`src/rtl/if_fetch_pkg.sv`:
```
// Shared fetch-stage types: state encoding, fetch-entry layout and PC legality helper.
package if_fetch_pkg;

  localparam int unsigned IF_WORD_BYTES = 4;

  typedef enum logic {
    IF_RUN   = 1'b0,
    IF_FAULT = 1'b1
  } if_state_t;

  typedef struct packed {
    logic [31:0] pc;
    logic [31:0] instr;
  } if_entry_t;

  // A PC is fetchable when word aligned and inside the populated memory.
  function automatic logic pc_legal(input logic [31:0] pc, input int unsigned nmem);
    return (pc[1:0] == 2'b00) && (pc[31:2] <= 30'(nmem - 1));
  endfunction

endpackage

```
`src/rtl/if_fetch_buf.sv`:
```
// Two-entry circular buffer of fetch entries with push/pop/flush; head holds its last value when empty.
module if_fetch_buf
  import if_fetch_pkg::*;
(
  input  logic      clk,
  input  logic      rst,
  input  logic      push,
  input  logic      pop,
  input  logic      flush,
  input  if_entry_t wdata,
  output if_entry_t head,
  output logic      valid,
  output logic [1:0] count
);

  if_entry_t  mem_reg [2];
  if_entry_t  last_reg;
  logic       rd_ptr_reg, wr_ptr_reg;
  logic [1:0] count_reg, count_next;

  genvar gi;
  generate
    for (gi = 0; gi < 2; gi++) begin : g_entry
      always_ff @(posedge clk or posedge rst) begin
        if (rst)
          mem_reg[gi] <= '0;
        else if (push && !flush && (wr_ptr_reg == 1'(gi)))
          mem_reg[gi] <= wdata;
      end
    end
  endgenerate

  always_comb begin
    count_next = count_reg;
    if (flush)
      count_next = 2'd0;
    else if (push && !pop)
      count_next = count_reg + 2'd1;
    else if (pop && !push)
      count_next = count_reg - 2'd1;
  end

  always_ff @(posedge clk or posedge rst) begin
    if (rst) begin
      rd_ptr_reg <= 1'b0;
      wr_ptr_reg <= 1'b0;
      count_reg  <= 2'd0;
      last_reg   <= '0;
    end else begin
      count_reg <= count_next;
      // Remember what decode last saw so an empty buffer keeps showing it.
      if (count_reg != 2'd0)
        last_reg <= mem_reg[rd_ptr_reg];
      if (flush) begin
        rd_ptr_reg <= 1'b0;
        wr_ptr_reg <= 1'b0;
      end else begin
        if (push) wr_ptr_reg <= ~wr_ptr_reg;
        if (pop)  rd_ptr_reg <= ~rd_ptr_reg;
      end
    end
  end

  assign valid = (count_reg != 2'd0);
  assign count = count_reg;
  assign head  = valid ? mem_reg[rd_ptr_reg] : last_reg;

endmodule

```
`src/rtl/if_fetch.sv`:
```
// Instruction fetch: PC/state control driving a combinational-read instruction memory into a 2-entry buffer.
module if_fetch
  import if_fetch_pkg::*;
#(
  parameter logic [31:0] RESET_PC = 32'h0000_0000,
  parameter int unsigned NMEM     = 34
) (
  input  logic        clk,
  input  logic        rst,
  output logic [31:0] im_addr,
  input  logic [31:0] im_data,
  output logic        out_valid,
  input  logic        out_ready,
  output logic [31:0] out_instr,
  output logic [31:0] out_pc,
  input  logic        redirect_valid,
  input  logic [31:0] redirect_pc,
  output logic        fault,
  output logic [31:0] fault_pc,
  output logic [31:0] fetch_count
);

  if_state_t   state_reg, state_next;
  logic [31:0] pc_reg, pc_next;
  logic [31:0] fault_pc_reg, fault_pc_next;
  logic [31:0] fetch_count_reg, fetch_count_next;
  logic        pop, push, buf_pop;
  logic [1:0]  buf_count;
  if_entry_t   head, wdata;

  assign pop     = out_valid & out_ready;
  assign buf_pop = pop & ~redirect_valid;
  assign push    = (state_reg == IF_RUN) && !redirect_valid && pc_legal(pc_reg, NMEM)
                   && ((buf_count < 2'd2) || pop);
  assign wdata   = '{pc: pc_reg, instr: im_data};

  always_comb begin
    state_next       = state_reg;
    pc_next          = pc_reg;
    fault_pc_next    = fault_pc_reg;
    fetch_count_next = fetch_count_reg;
    if (redirect_valid) begin
      pc_next = redirect_pc;
      if (pc_legal(redirect_pc, NMEM)) begin
        state_next = IF_RUN;
      end else begin
        state_next    = IF_FAULT;
        fault_pc_next = redirect_pc;
      end
    end else begin
      if (pop)
        fetch_count_next = fetch_count_reg + 32'd1;
      if (push)
        pc_next = pc_reg + 32'(IF_WORD_BYTES);
      // Bad PC is caught on the cycle it is presented, never pre-emptively on pc+4.
      if (state_reg == IF_RUN && !pc_legal(pc_reg, NMEM)) begin
        state_next    = IF_FAULT;
        fault_pc_next = pc_reg;
      end
    end
  end

  always_ff @(posedge clk or posedge rst) begin
    if (rst) begin
      state_reg       <= IF_RUN;
      pc_reg          <= RESET_PC;
      fault_pc_reg    <= '0;
      fetch_count_reg <= '0;
    end else begin
      state_reg       <= state_next;
      pc_reg          <= pc_next;
      fault_pc_reg    <= fault_pc_next;
      fetch_count_reg <= fetch_count_next;
    end
  end

  if_fetch_buf u_buf (
    .clk   (clk),
    .rst   (rst),
    .push  (push),
    .pop   (buf_pop),
    .flush (redirect_valid),
    .wdata (wdata),
    .head  (head),
    .valid (out_valid),
    .count (buf_count)
  );

  assign im_addr     = pc_reg;
  assign out_pc      = head.pc;
  assign out_instr   = head.instr;
  assign fault       = (state_reg == IF_FAULT);
  assign fault_pc    = fault_pc_reg;
  assign fetch_count = fetch_count_reg;

endmodule

```
`config.mk`:
```
export PLATFORM = ihp-sg13g2
export DESIGN_NAME = if_fetch
export DESIGN_NICKNAME = d
export VERILOG_FILES = /design/src/rtl/if_fetch_pkg.sv /design/src/rtl/if_fetch_buf.sv /design/src/rtl/if_fetch.sv
export SDC_FILE = /design/constraint.sdc
export NUM_CORES = 1
export LEC_CHECK = 0
export BUFFER_PORTS_ARGS = -buffer_cell sg13g2_buf_2
export CAP_MARGIN = 20
export CORE_UTILIZATION = 40
export CTS_BUF_LIST = sg13g2_buf_4 sg13g2_buf_8
export CTS_CLUSTER_DIAMETER = 100
export CTS_CLUSTER_SIZE = 4
export DETAILED_ROUTE_END_ITERATION = 8
export GPL_TIMING_DRIVEN = 0
export SLEW_MARGIN = 25
export SYNTH_ARGS = -nofsm -noshare
export SYNTH_HDL_FRONTEND = slang
export SYNTH_SLANG_ARGS = --single-unit
```
`constraint.sdc`:
```
create_clock -name clk -period 19.7 [get_ports clk]
set_input_delay 3.94 -clock clk [delete_from_list [all_inputs] [get_ports clk]]
set_output_delay 3.94 -clock clk [all_outputs]
set_load 0.01 [all_outputs]
```
# After elaboration in Yosys (flattened, before gate mapping)
# Index checks and enable logic that the tools add are counted.
# op_classes
n_addsub	4
magnitude_cmp	4
n_eq_ne	1
n_mux	19
bitwise	7
n_reduce_logical	25
# op_table
cell	count
two-way mux 64 bit	4
two-way mux 32 bit	5
<= comparator 30 x 6 -> 1 bit, second input constant	2
adder 32 x 1 -> 32 bit, second input constant	1
adder 32 x 3 -> 32 bit, second input constant	1
logical AND 1 bit	11
nonzero test 2 bit	4
two-way mux 1 bit	7
two-way mux 2 bit	3
logical NOT 1 bit	4
logical NOT 2 bit	2
NOT 1 bit	4
AND reduction 2 bit	2
nonzero test 3 bit	1
adder 2 x 1 -> 2 bit, second input constant	1
AND 1 bit	2
>= comparator 2 bit, second input constant	1
< comparator 2 bit, second input constant	1
!= test 2 bit, second input constant	1
NOT 1 -> 2 bit	1
subtractor 2 x 1 -> 2 bit, second input constant	1
logical OR 1 bit	1
# word_totals
register_bits	293
input_bits	68
out_inout_bits	162
wordCells	73

# Longest topological paths before layout
# Gate-level depths: netlist of run 1.
# depth
ltp_word	9
depth_mapped	10
mapped_depth_nobuf	6

# Hierarchy
# A second synthesis of run 1 with hierarchy kept.
# hier_totals
cells_unflattened	964
area_unflattened_um2	22814.2
# by_module_without_submodules
module	n_inst	cells_per_inst	area_each_um2	seq_area_each_um2
if_fetch_buf	1	644	15289.9	9601.8
if_fetch	1	320	7524.3	4751.9

# Worst setup path after synthesis of run 1
# OpenSTA, ideal clock, no wires.
# synth_path
path_type	input -> register
from	in redirect_valid
to	reg u_buf.mem_reg[0] in the netlist's numbering
setup_time_ns	0.118
t_arrival_ns	5.079
required_ns	19.582
path_slack_ns	14.503
stages	10
n_path_buf	4
path_cell_list	buf_4 > nor4_1 > nand2_1 > nor4_2 > and2_1 > buf_2 > nand2_1 > buf_4 > buf_4 > mux2_1
# synth_between
elab_chain_len	6
# synth_lines
item	line	rtl
from (decl)	if_fetch.sv:16	input logic redirect_valid,
logical NOT 1 bit *	if_fetch_buf.sv:27, if_fetch.sv:33	
logical AND 1 bit (2 in series)	if_fetch.sv:33	assign push = (state_reg == IF_RUN) && !redirect_valid && pc_legal(pc_reg, NMEM)
logical AND 1 bit	if_fetch.sv:34	&& ((buf_count < 2'd2) || pop);
logical AND 1 bit * (2 in series)	if_fetch_buf.sv:27	else if (push && !flush && (wr_ptr_reg == 1'(gi)))
to (signal, indexed assignment)	if_fetch_buf.sv:28	mem_reg[gi] <= wdata;
to (decl)	if_fetch_buf.sv:16	if_entry_t mem_reg [2];
# Mark *: on every way between the ends. The rest lies on a longest branch, timed or not.
# A chain may end at the register's enable or synchronous reset.

# Worst setup path after layout of run 1
# layout_path
from	reg u_buf.count_reg[0], in the netlist u_buf.count[0]
to	out out_instr[31]
# layout_between
elab_chain_len	2
# layout_lines
item	line	rtl
from (decl)	if_fetch_buf.sv:19	logic [1:0] count_reg, count_next;
from (signal assigned)	if_fetch_buf.sv:50	count_reg <= count_next;
nonzero test 2 bit	if_fetch_buf.sv:64	assign valid = (count_reg != 2'd0);
two-way mux 64 bit	--	
to (decl)	if_fetch.sv:14	output logic [31:0] out_instr,
# No other way between the ends.

==> out/metrics.csv, run 1 <==
stage,metric,value,unit
floorplan,height of the die,268.9,um
layout,Layout area overhead,23.38,%
setup_path,Crit Reg-Reg Endpoint,u_buf.mem_reg[68],
sta,achievable frequency,0.1707,GHz
route,Max Used Layer,Metal5,
cts,post_cts resized,0,
synthesis,Main synth FF type,dfrbpq_1,
cts,clk buf depth,3,
synthesis,Cells after Synth,972,
synthesis,Cell variety after synth,32,
layout,share of layout cells above drive strength 1,25.39,%
layout,cell area after layout,27000,um2
sta,Final setup viols,0,
power,Max VDD drop,851.1,uV
setup_path,Setup crit end kind,primary output,
cts,CTS Hold Buffers Added,0,
power,Leakage,1861,nW
route,DRT antenna net count,0,
layout,n_diodes,0,
power,pwr dens,52.71,nW/um2
sta,final hold viol count,0,
cts,root buffer cell,buf_8,
synthesis,Mapped Avg Cell Area,22.51,um2
setup_path,crit-path cells,buf_8 -> nor2_1 -> buf_1 -> buf_1 -> buf_1 -> buf_1 -> o21ai_1 -> buf_2,
setup_path,Buffers & Inverters on Critical Path,6,
global_routing,initial antenna violation count,0,
global_routing,GRT Overall Usage,8.465,%
sta,Hold WS,0.2692,ns
setup_path,worst path arrival time,1.92,ns
synthesis,Post-Syn Nets,1040,
synthesis,share of the synthesized area in the top cell type,65.59,%
min_path,HP Class,register to register,
sta,final period utilization,29.73,%
floorplan,row cnt,61,
setup_path,Most Frequent Cell on Critical Path,buf_1,
setup_path,CP max stage delay,0.27,ns
route,Detailed Route Iter0 Violations,335,
cts,cts bufs inserted,91,
sta,Period minus WS final,5.857,ns
cts,Clock Latency Late Sink,0.33,ns
min_path,cell count of the worst hold path,1,
placed_design,DP HPWL,35.89,mm
route,routed wl Metal3,22.34,mm
placed_design,I/O Buffers,228,
floorplan,IO Pins,230,
synthesis,sequential share of the synthesized area,65.59,%
outcome,status,"complete, but fails checks",
synthesis,"area leader, netlist",dfrbpq_1,
sta,final-report max-slew violation count,0,
floorplan,n_taps,0,
cts,"Clk pin slew, worst setup/hold paths",0.02,ns
min_path,worst hold start,u_buf.mem_reg[96],
setup_path,slowest cell on the critical path,buf_1,
placed_design,dpl ws,13.51,ns
global_routing,largest net degree at the start of global routing,17,
sta,setup_tns,0,ns
setup_path,Setup CP Type,register to primary output,
floorplan,Die Area,72310,um2
route,vias per cell,6.103,
setup_path,"Max FO, Critical Path",8,
outcome,violated checks,fanout limit,
sta,max-fanout violation count,1,
min_path,Hold EP,u_buf.mem_reg[96],
setup_path,worst endpoint required time,15.76,ns
synthesis,main area contributors after synthesis,"dfrbpq_1, mux2_1, nor2b_1",
synthesis,"FF+latch count, synth",293,
synthesis,Synth top cells by count,"dfrbpq_1, mux2_1, nor2b_1, nand2_1, o21ai_1",
route,drt pass-1 iters,5,
route,DR WL Metal4,755,um
setup_path,R2R Setup Slk,17.25,ns
placed_design,DP Area,24700,um2
global_routing,first-pass GRT wire length,70.68,mm
synthesis,"count leader, synth",dfrbpq_1,
route,Metal2 WL,23.56,mm
route,Routed wire per std cell,33.28,um
synthesis,"Cell Area, Synth",21880,um2
cts,CTS tree,built,
setup_path,reg-to-reg startpoint,im_addr[19],
cts,Post-CTS Repair Setup Buffers,0,
global_routing,grt total ovfl,0,
placed_design,gpl congestion,0.5713,
sta,Slew HR,84.33,%
layout,fillers,2945,
setup_path,worst reg2reg path depth,10,
sta,clk_skew,0.009241,ns
route,Remaining DRCs,0,
route,vias,8556,
setup_path,"CP delay by family, top",buffers and inverters,
sta,Tightest Pin Transition,0.3930,ns
run,MaxCap Viol Count,0,
sta,unrepaired setup endpoints after global routing,no,
global_routing,vias in the first global route,9590,
setup_path,Startpoint Class,register,
layout,Final #Nets,1464,
floorplan,Die W,268.9,um
floorplan,core area,53790,um2
floorplan,starting density of the core,40.68,%
synthesis,yosys warns,1,
sta,post-route setup slack,13.84,ns
route,drt total wl,46.67,mm
layout,max FFs per register,128,
cts,H-tree levels,4,
cts,clk sinks,293,
-- layer usage --
metal | track usage (%) | up-vias
Metal5 | 0 | -
Metal4 | 0.08907 | 2
Metal3 | 14.55 | 88
Metal2 | 19.69 | 4030
Metal1 | - | 4436
-- where the power goes --
part | internal, W | total (W) | switching, W
registers | 0.000821 | 0.000828 | 0.00000730
logic | 0.0000236 | 0.0000502 | 0.0000265
clock network | 0.000359 | 0.000545 | 0.000184
-- worst register-to-register path, stage delays in order (launching register included) --
cell and delay, ns:
dfrbpq_1 0.20, nor4_1 0.19, nand3_1 0.21, nor4_2 0.27, nand2_2 0.22, nor2_2 0.17
buf_8 0.12, buf_1 0.26, buf_8 0.16, buf_1 0.29, mux2_1 0.24
-- logic make-up (layout without fill, tap and decap cells) --
| logic type | after synthesis | in the layout | share of synthesized area (%) |
|---|---|---|---|
| multiplexers | 136 | 136 | 11.28 |
| AND/OR/NAND/NOR | 285 | 285 | 11.53 |
| AO/OA/AOI/OAI | 147 | 147 | 6.185 |
| buffers and inverters | 76 | 506 | 3.093 |
| flip-flops | 293 | 293 | 65.59 |
| XOR/XNOR | 35 | 35 | 2.322 |
-- cells in the final DEF, fill, tap and decap left out --
cell	instances
dfrbpq_1	293
buf_2	239
buf_1	141
mux2_1	136
buf_8	101
nor2b_1	94
nand2_1	86
o21ai_1	72
a21oi_1	68
and2_1	31
xnor2_1	26
inv_1	15
nor4_1	14
nand3_1	13
nor2_1	11
nand4_1	11
buf_4	9
xor2_1	9
nor3_1	6
nand2b_1	5
a21o_1	4
a22oi_1	3
nor4_2	2
and3_1	2
nor3_2	2
or2_1	2
nand3b_1	1
nand2_2	1
and4_1	1
or4_1	1
nor2_2	1
or3_1	1
inv_2	1
-- worst max path at each step --
stage | from | to | depth (start not counted)
6_report | u_buf.count[0] | out_instr[31] | 8
5_1_grt | u_buf.count[0] | out_instr[31] | 8
2_1_floorplan | rst | fault | 1
3_3_place_gp | rst | u_buf.mem_reg[75] | 2
3_5_place_dp | redirect_valid | u_buf.mem_reg[68] | 11
4_1_cts | u_buf.count[0] | out_instr[31] | 8
-- through the flow --
step | cells | total power (W) | utilization, %
detailed placement | 1303 | 0.0008851 | 45.92
global placement | 1200 | 0.0008983 | 44.53
floorplan | 972 | 0.0008674 | -
CTS | 1402 | 0.001429 | 50.20
finish | 1402 | 0.001423 | 50.20
global route | 1402 | 0.001461 | 50.20
-- final cells by class --
class	count	area [um2]	area share, %
plain buffers	62	600.6	2.224
clock buffers	97	2288	8.474
clock inverters	2	12.70	0.04704
inverters	14	76.20	0.2822
multi-input cells	603	6853	25.38
flip-flops and latches	293	14350	53.16
repair buffers	331	2816	10.43
No activity file was read; power rests on OpenSTA's default activity.
==> run 2: changes to the inputs <==
--- a/config.mk
+++ b/config.mk
@@ -5,6 +5,7 @@
 export SDC_FILE = /design/constraint.sdc
 export NUM_CORES = 1
 export LEC_CHECK = 0
+export ABC_AREA = 1
 export BUFFER_PORTS_ARGS = -buffer_cell sg13g2_buf_2
 export CAP_MARGIN = 20
 export CORE_UTILIZATION = 40
==> constraint.sdc (replaced) <==
create_clock -name clk -period 4.9 [get_ports clk]
set_input_delay 0.98 -clock clk [delete_from_list [all_inputs] [get_ports clk]]
set_output_delay 0.98 -clock clk [all_outputs]
set_load 0.01 [all_outputs]
==> out/metrics.csv, run 2 <==
stage,metric,value,unit
setup_path,Most Frequent Cell on Critical Path,buf_2,
global_routing,initial antenna violation count,0,
run,MaxCap Viol Count,0,
cts,H-tree levels,4,
synthesis,"count leader, synth",dfrbpq_1,
layout,fillers,2990,
route,vias,9556,
setup_path,crit-path cells,buf_2 -> nor2_1 -> nand3_1 -> nor2_1 -> nand4_1 -> nor3_1 -> buf_2 -> buf_1 -> nand2_1 -> buf_2 -> buf_2 -> buf_1 -> buf_2 -> buf_1 -> o21ai_1,
setup_path,CP max stage delay,0.22,ns
setup_path,Startpoint Class,input port,
floorplan,starting density of the core,40.65,%
synthesis,"Cell Area, Synth",21870,um2
power,Psw,0.001223,W
sta,final hold viol count,0,
setup_path,"CP delay by family, top",buffers and inverters,
synthesis,Cell variety after synth,28,
sta,Final setup viols,0,
sta,unrepaired setup endpoints after global routing,no,
global_routing,grt total ovfl,0,
sta,post-route setup slack,2.094,ns
setup_path,worst endpoint required time,5.08,ns
power,combinational power share,10.0,%
power,Max VDD drop,3147,uV
sta,achievable frequency,0.3564,GHz
setup_path,Worst path depth,15,
setup_path,Crit Reg-Reg Endpoint,u_buf.mem_reg[39],
synthesis,yosys warns,1,
floorplan,IO Pins,230,
power,Flop pwr share,55.6,%
setup_path,Setup crit end kind,register,
synthesis,Cells after Synth,1164,
sta,final period utilization,57.26,%
setup_path,worst path arrival time,2.99,ns
setup_path,crit path to,u_buf.mem_reg[39],
cts,Clock Latency Late Sink,0.33,ns
sta,Tightest Pin Transition,0.2848,ns
synthesis,"FF+latch count, synth",293,
power,Leakage,1846,nW
synthesis,Synth top cells by count,"dfrbpq_1, nand2_1, inv_1, o21ai_1, a21oi_1",
power,clock share of power,34.4,%
route,Detailed Route Iter0 Violations,412,
floorplan,height of the die,268.8,um
placed_design,dpl ws,1.728,ns
floorplan,Die W,268.8,um
floorplan,row cnt,61,
layout,Final #Nets,1668,
global_routing,GRT Overall Usage,9.021,%
setup_path,reg-to-reg startpoint,im_addr[4],
layout,Layout area overhead,23.81,%
layout,"most common cell after layout, fill and taps aside",dfrbpq_1,
layout,share of layout cells above drive strength 1,22.85,%
synthesis,share of the synthesized area in the top cell type,65.65,%
route,drt total wl,50.12,mm
setup_path,worst reg2reg path depth,14,
sta,setup_tns,0,ns
power,Net Sw Frac,18.98,%
synthesis,main area contributors after synthesis,"dfrbpq_1, nand2_1, o21ai_1",
setup_path,"Max FO, Critical Path",8,
sta,clk_skew,0.01358,ns
cts,post_cts resized,0,
route,Routed wire per std cell,31.21,um
synthesis,Mapped Avg Cell Area,18.79,um2
cts,cts bufs inserted,91,
route,drt pass-1 iters,4,
power,pwr dens,238.0,nW/um2
synthesis,Post-Syn Nets,1232,
layout,max FFs per register,128,
global_routing,largest net degree at the start of global routing,17,
setup_path,R2R Setup Slk,2.54,ns
floorplan,core area,53790,um2
synthesis,"area leader, netlist",dfrbpq_1,
global_routing,vias in the first global route,10516,
placed_design,gpl congestion,0.5851,
cts,Post-CTS Repair Setup Buffers,0,
layout,n_diodes,0,
cts,CTS Hold Buffers Added,0,
global_routing,first-pass GRT wire length,75.80,mm
floorplan,Die Area,72260,um2
route,Remaining DRCs,0,
outcome,status,"complete, but fails checks",
layout,"commonest cells after routing, fill and taps aside","dfrbpq_1, buf_2, nand2_1, buf_1, inv_1",
sta,final-report max-slew violation count,0,
placed_design,DP HPWL,38.30,mm
cts,clk sinks,293,
cts,clk buf depth,3,
synthesis,sequential share of the synthesized area,65.65,%
power,total power,0.006444,W
min_path,HP Class,register to register,
setup_path,Setup CP Type,input port to register,
setup_path,CP startpoint,redirect_valid,
route,DRT antenna net count,0,
setup_path,Buffers & Inverters on Critical Path,8,
power,Pint,0.005219,W
outcome,violated checks,fanout limit,
route,vias per cell,5.950,
setup_path,slowest cell on the critical path,nand4_1,
floorplan,n_taps,0,
cts,CTS tree,built,
cts,root buffer cell,buf_8,
placed_design,I/O Buffers,228,
sta,Slew HR,88.64,%
synthesis,Main synth FF type,dfrbpq_1,
cts,"Clk pin slew, worst setup/hold paths",0.02,ns
sta,max-fanout violation count,1,
sta,Period minus WS final,2.806,ns
## run 2: per-stage QoR
stage	utilization [%]	hold WS [ns]	instances	area, um2
after floorplan	-	0.2569	1164	21870
after global placement	44.50	0.2650	1392	23940
after detailed placement	46.05	0.2665	1507	24770
after CTS	50.33	0.2735	1606	27070
after global routing	50.33	0.2814	1606	27070
final	50.33	0.2722	1606	27070
## run 2: cells by family (layout without fill, tap and decap cells)
| family | Yosys count | count (layout) | synth area share [%] |
|---|---|---|---|
| simple gates | 347 | 347 | 12.90 |
| flops | 293 | 293 | 65.65 |
| compound gates | 254 | 254 | 11.07 |
| buf+inv | 213 | 655 | 6.083 |
| mux | 31 | 31 | 2.572 |
| xor+xnor | 26 | 26 | 1.726 |
## run 2: final cells by class
type	count	area, um2	area share, %
clock buffer	97	2288	8.451
buffer	63	506.2	1.870
timing repair buffer	343	2903	10.72
inverter	150	825.6	3.049
clock inverter	2	12.70	0.04691
multi-input combinational	658	6183	22.84
sequential	293	14350	53.02
## run 2: metal layers
| metal | share of wire (%) | track usage, % | wire length, um |
|---|---|---|---|
| Metal2 | 50 | 20.82 | 25190 |
| Metal5 | 0 | 0 | 0 |
| Metal4 | 1.8 | 0.2975 | 911 |
| Metal3 | 48 | 15.48 | 24020 |
## run 2: how the worst min path moves through the flow
stage | startpoint | endpoint | slack [ns] | cells after the start
after global routing | u_buf.mem_reg[45] | u_buf.mem_reg[45] | 0.28 | 1
after floorplan | u_buf.mem_reg[104] | u_buf.mem_reg[104] | 0.26 | 1
after global placement | u_buf.mem_reg[104] | u_buf.mem_reg[104] | 0.26 | 1
after CTS | u_buf.mem_reg[126] | u_buf.mem_reg[126] | 0.27 | 1
final | u_buf.mem_reg[115] | u_buf.mem_reg[115] | 0.27 | 1
after detailed placement | u_buf.mem_reg[126] | u_buf.mem_reg[126] | 0.27 | 1
## run 2: power groups by stage
stage / Sequential [W] / Clock, W / Combinational (W)
after floorplan: 0.00363 / 0 / 0.000290
after global placement: 0.00364 / 0 / 0.000619
after detailed placement: 0.00361 / 0 / 0.000656
after CTS: 0.00358 / 0.00223 / 0.000659
after global routing: 0.00360 / 0.00234 / 0.000719
final: 0.00358 / 0.00222 / 0.000645
## run 2: worst register-to-register path, stage by stage, from the launching register on
cell and delay, ns:
dfrbpq_1 0.20, inv_1 0.14, nand3_1 0.11, o21ai_1 0.16, nand4_1 0.23, nor3_1 0.12
buf_2 0.12, buf_1 0.17, nand2_1 0.11, buf_2 0.13, buf_2 0.10, buf_1 0.16
buf_2 0.15, buf_1 0.20, o21ai_1 0.13
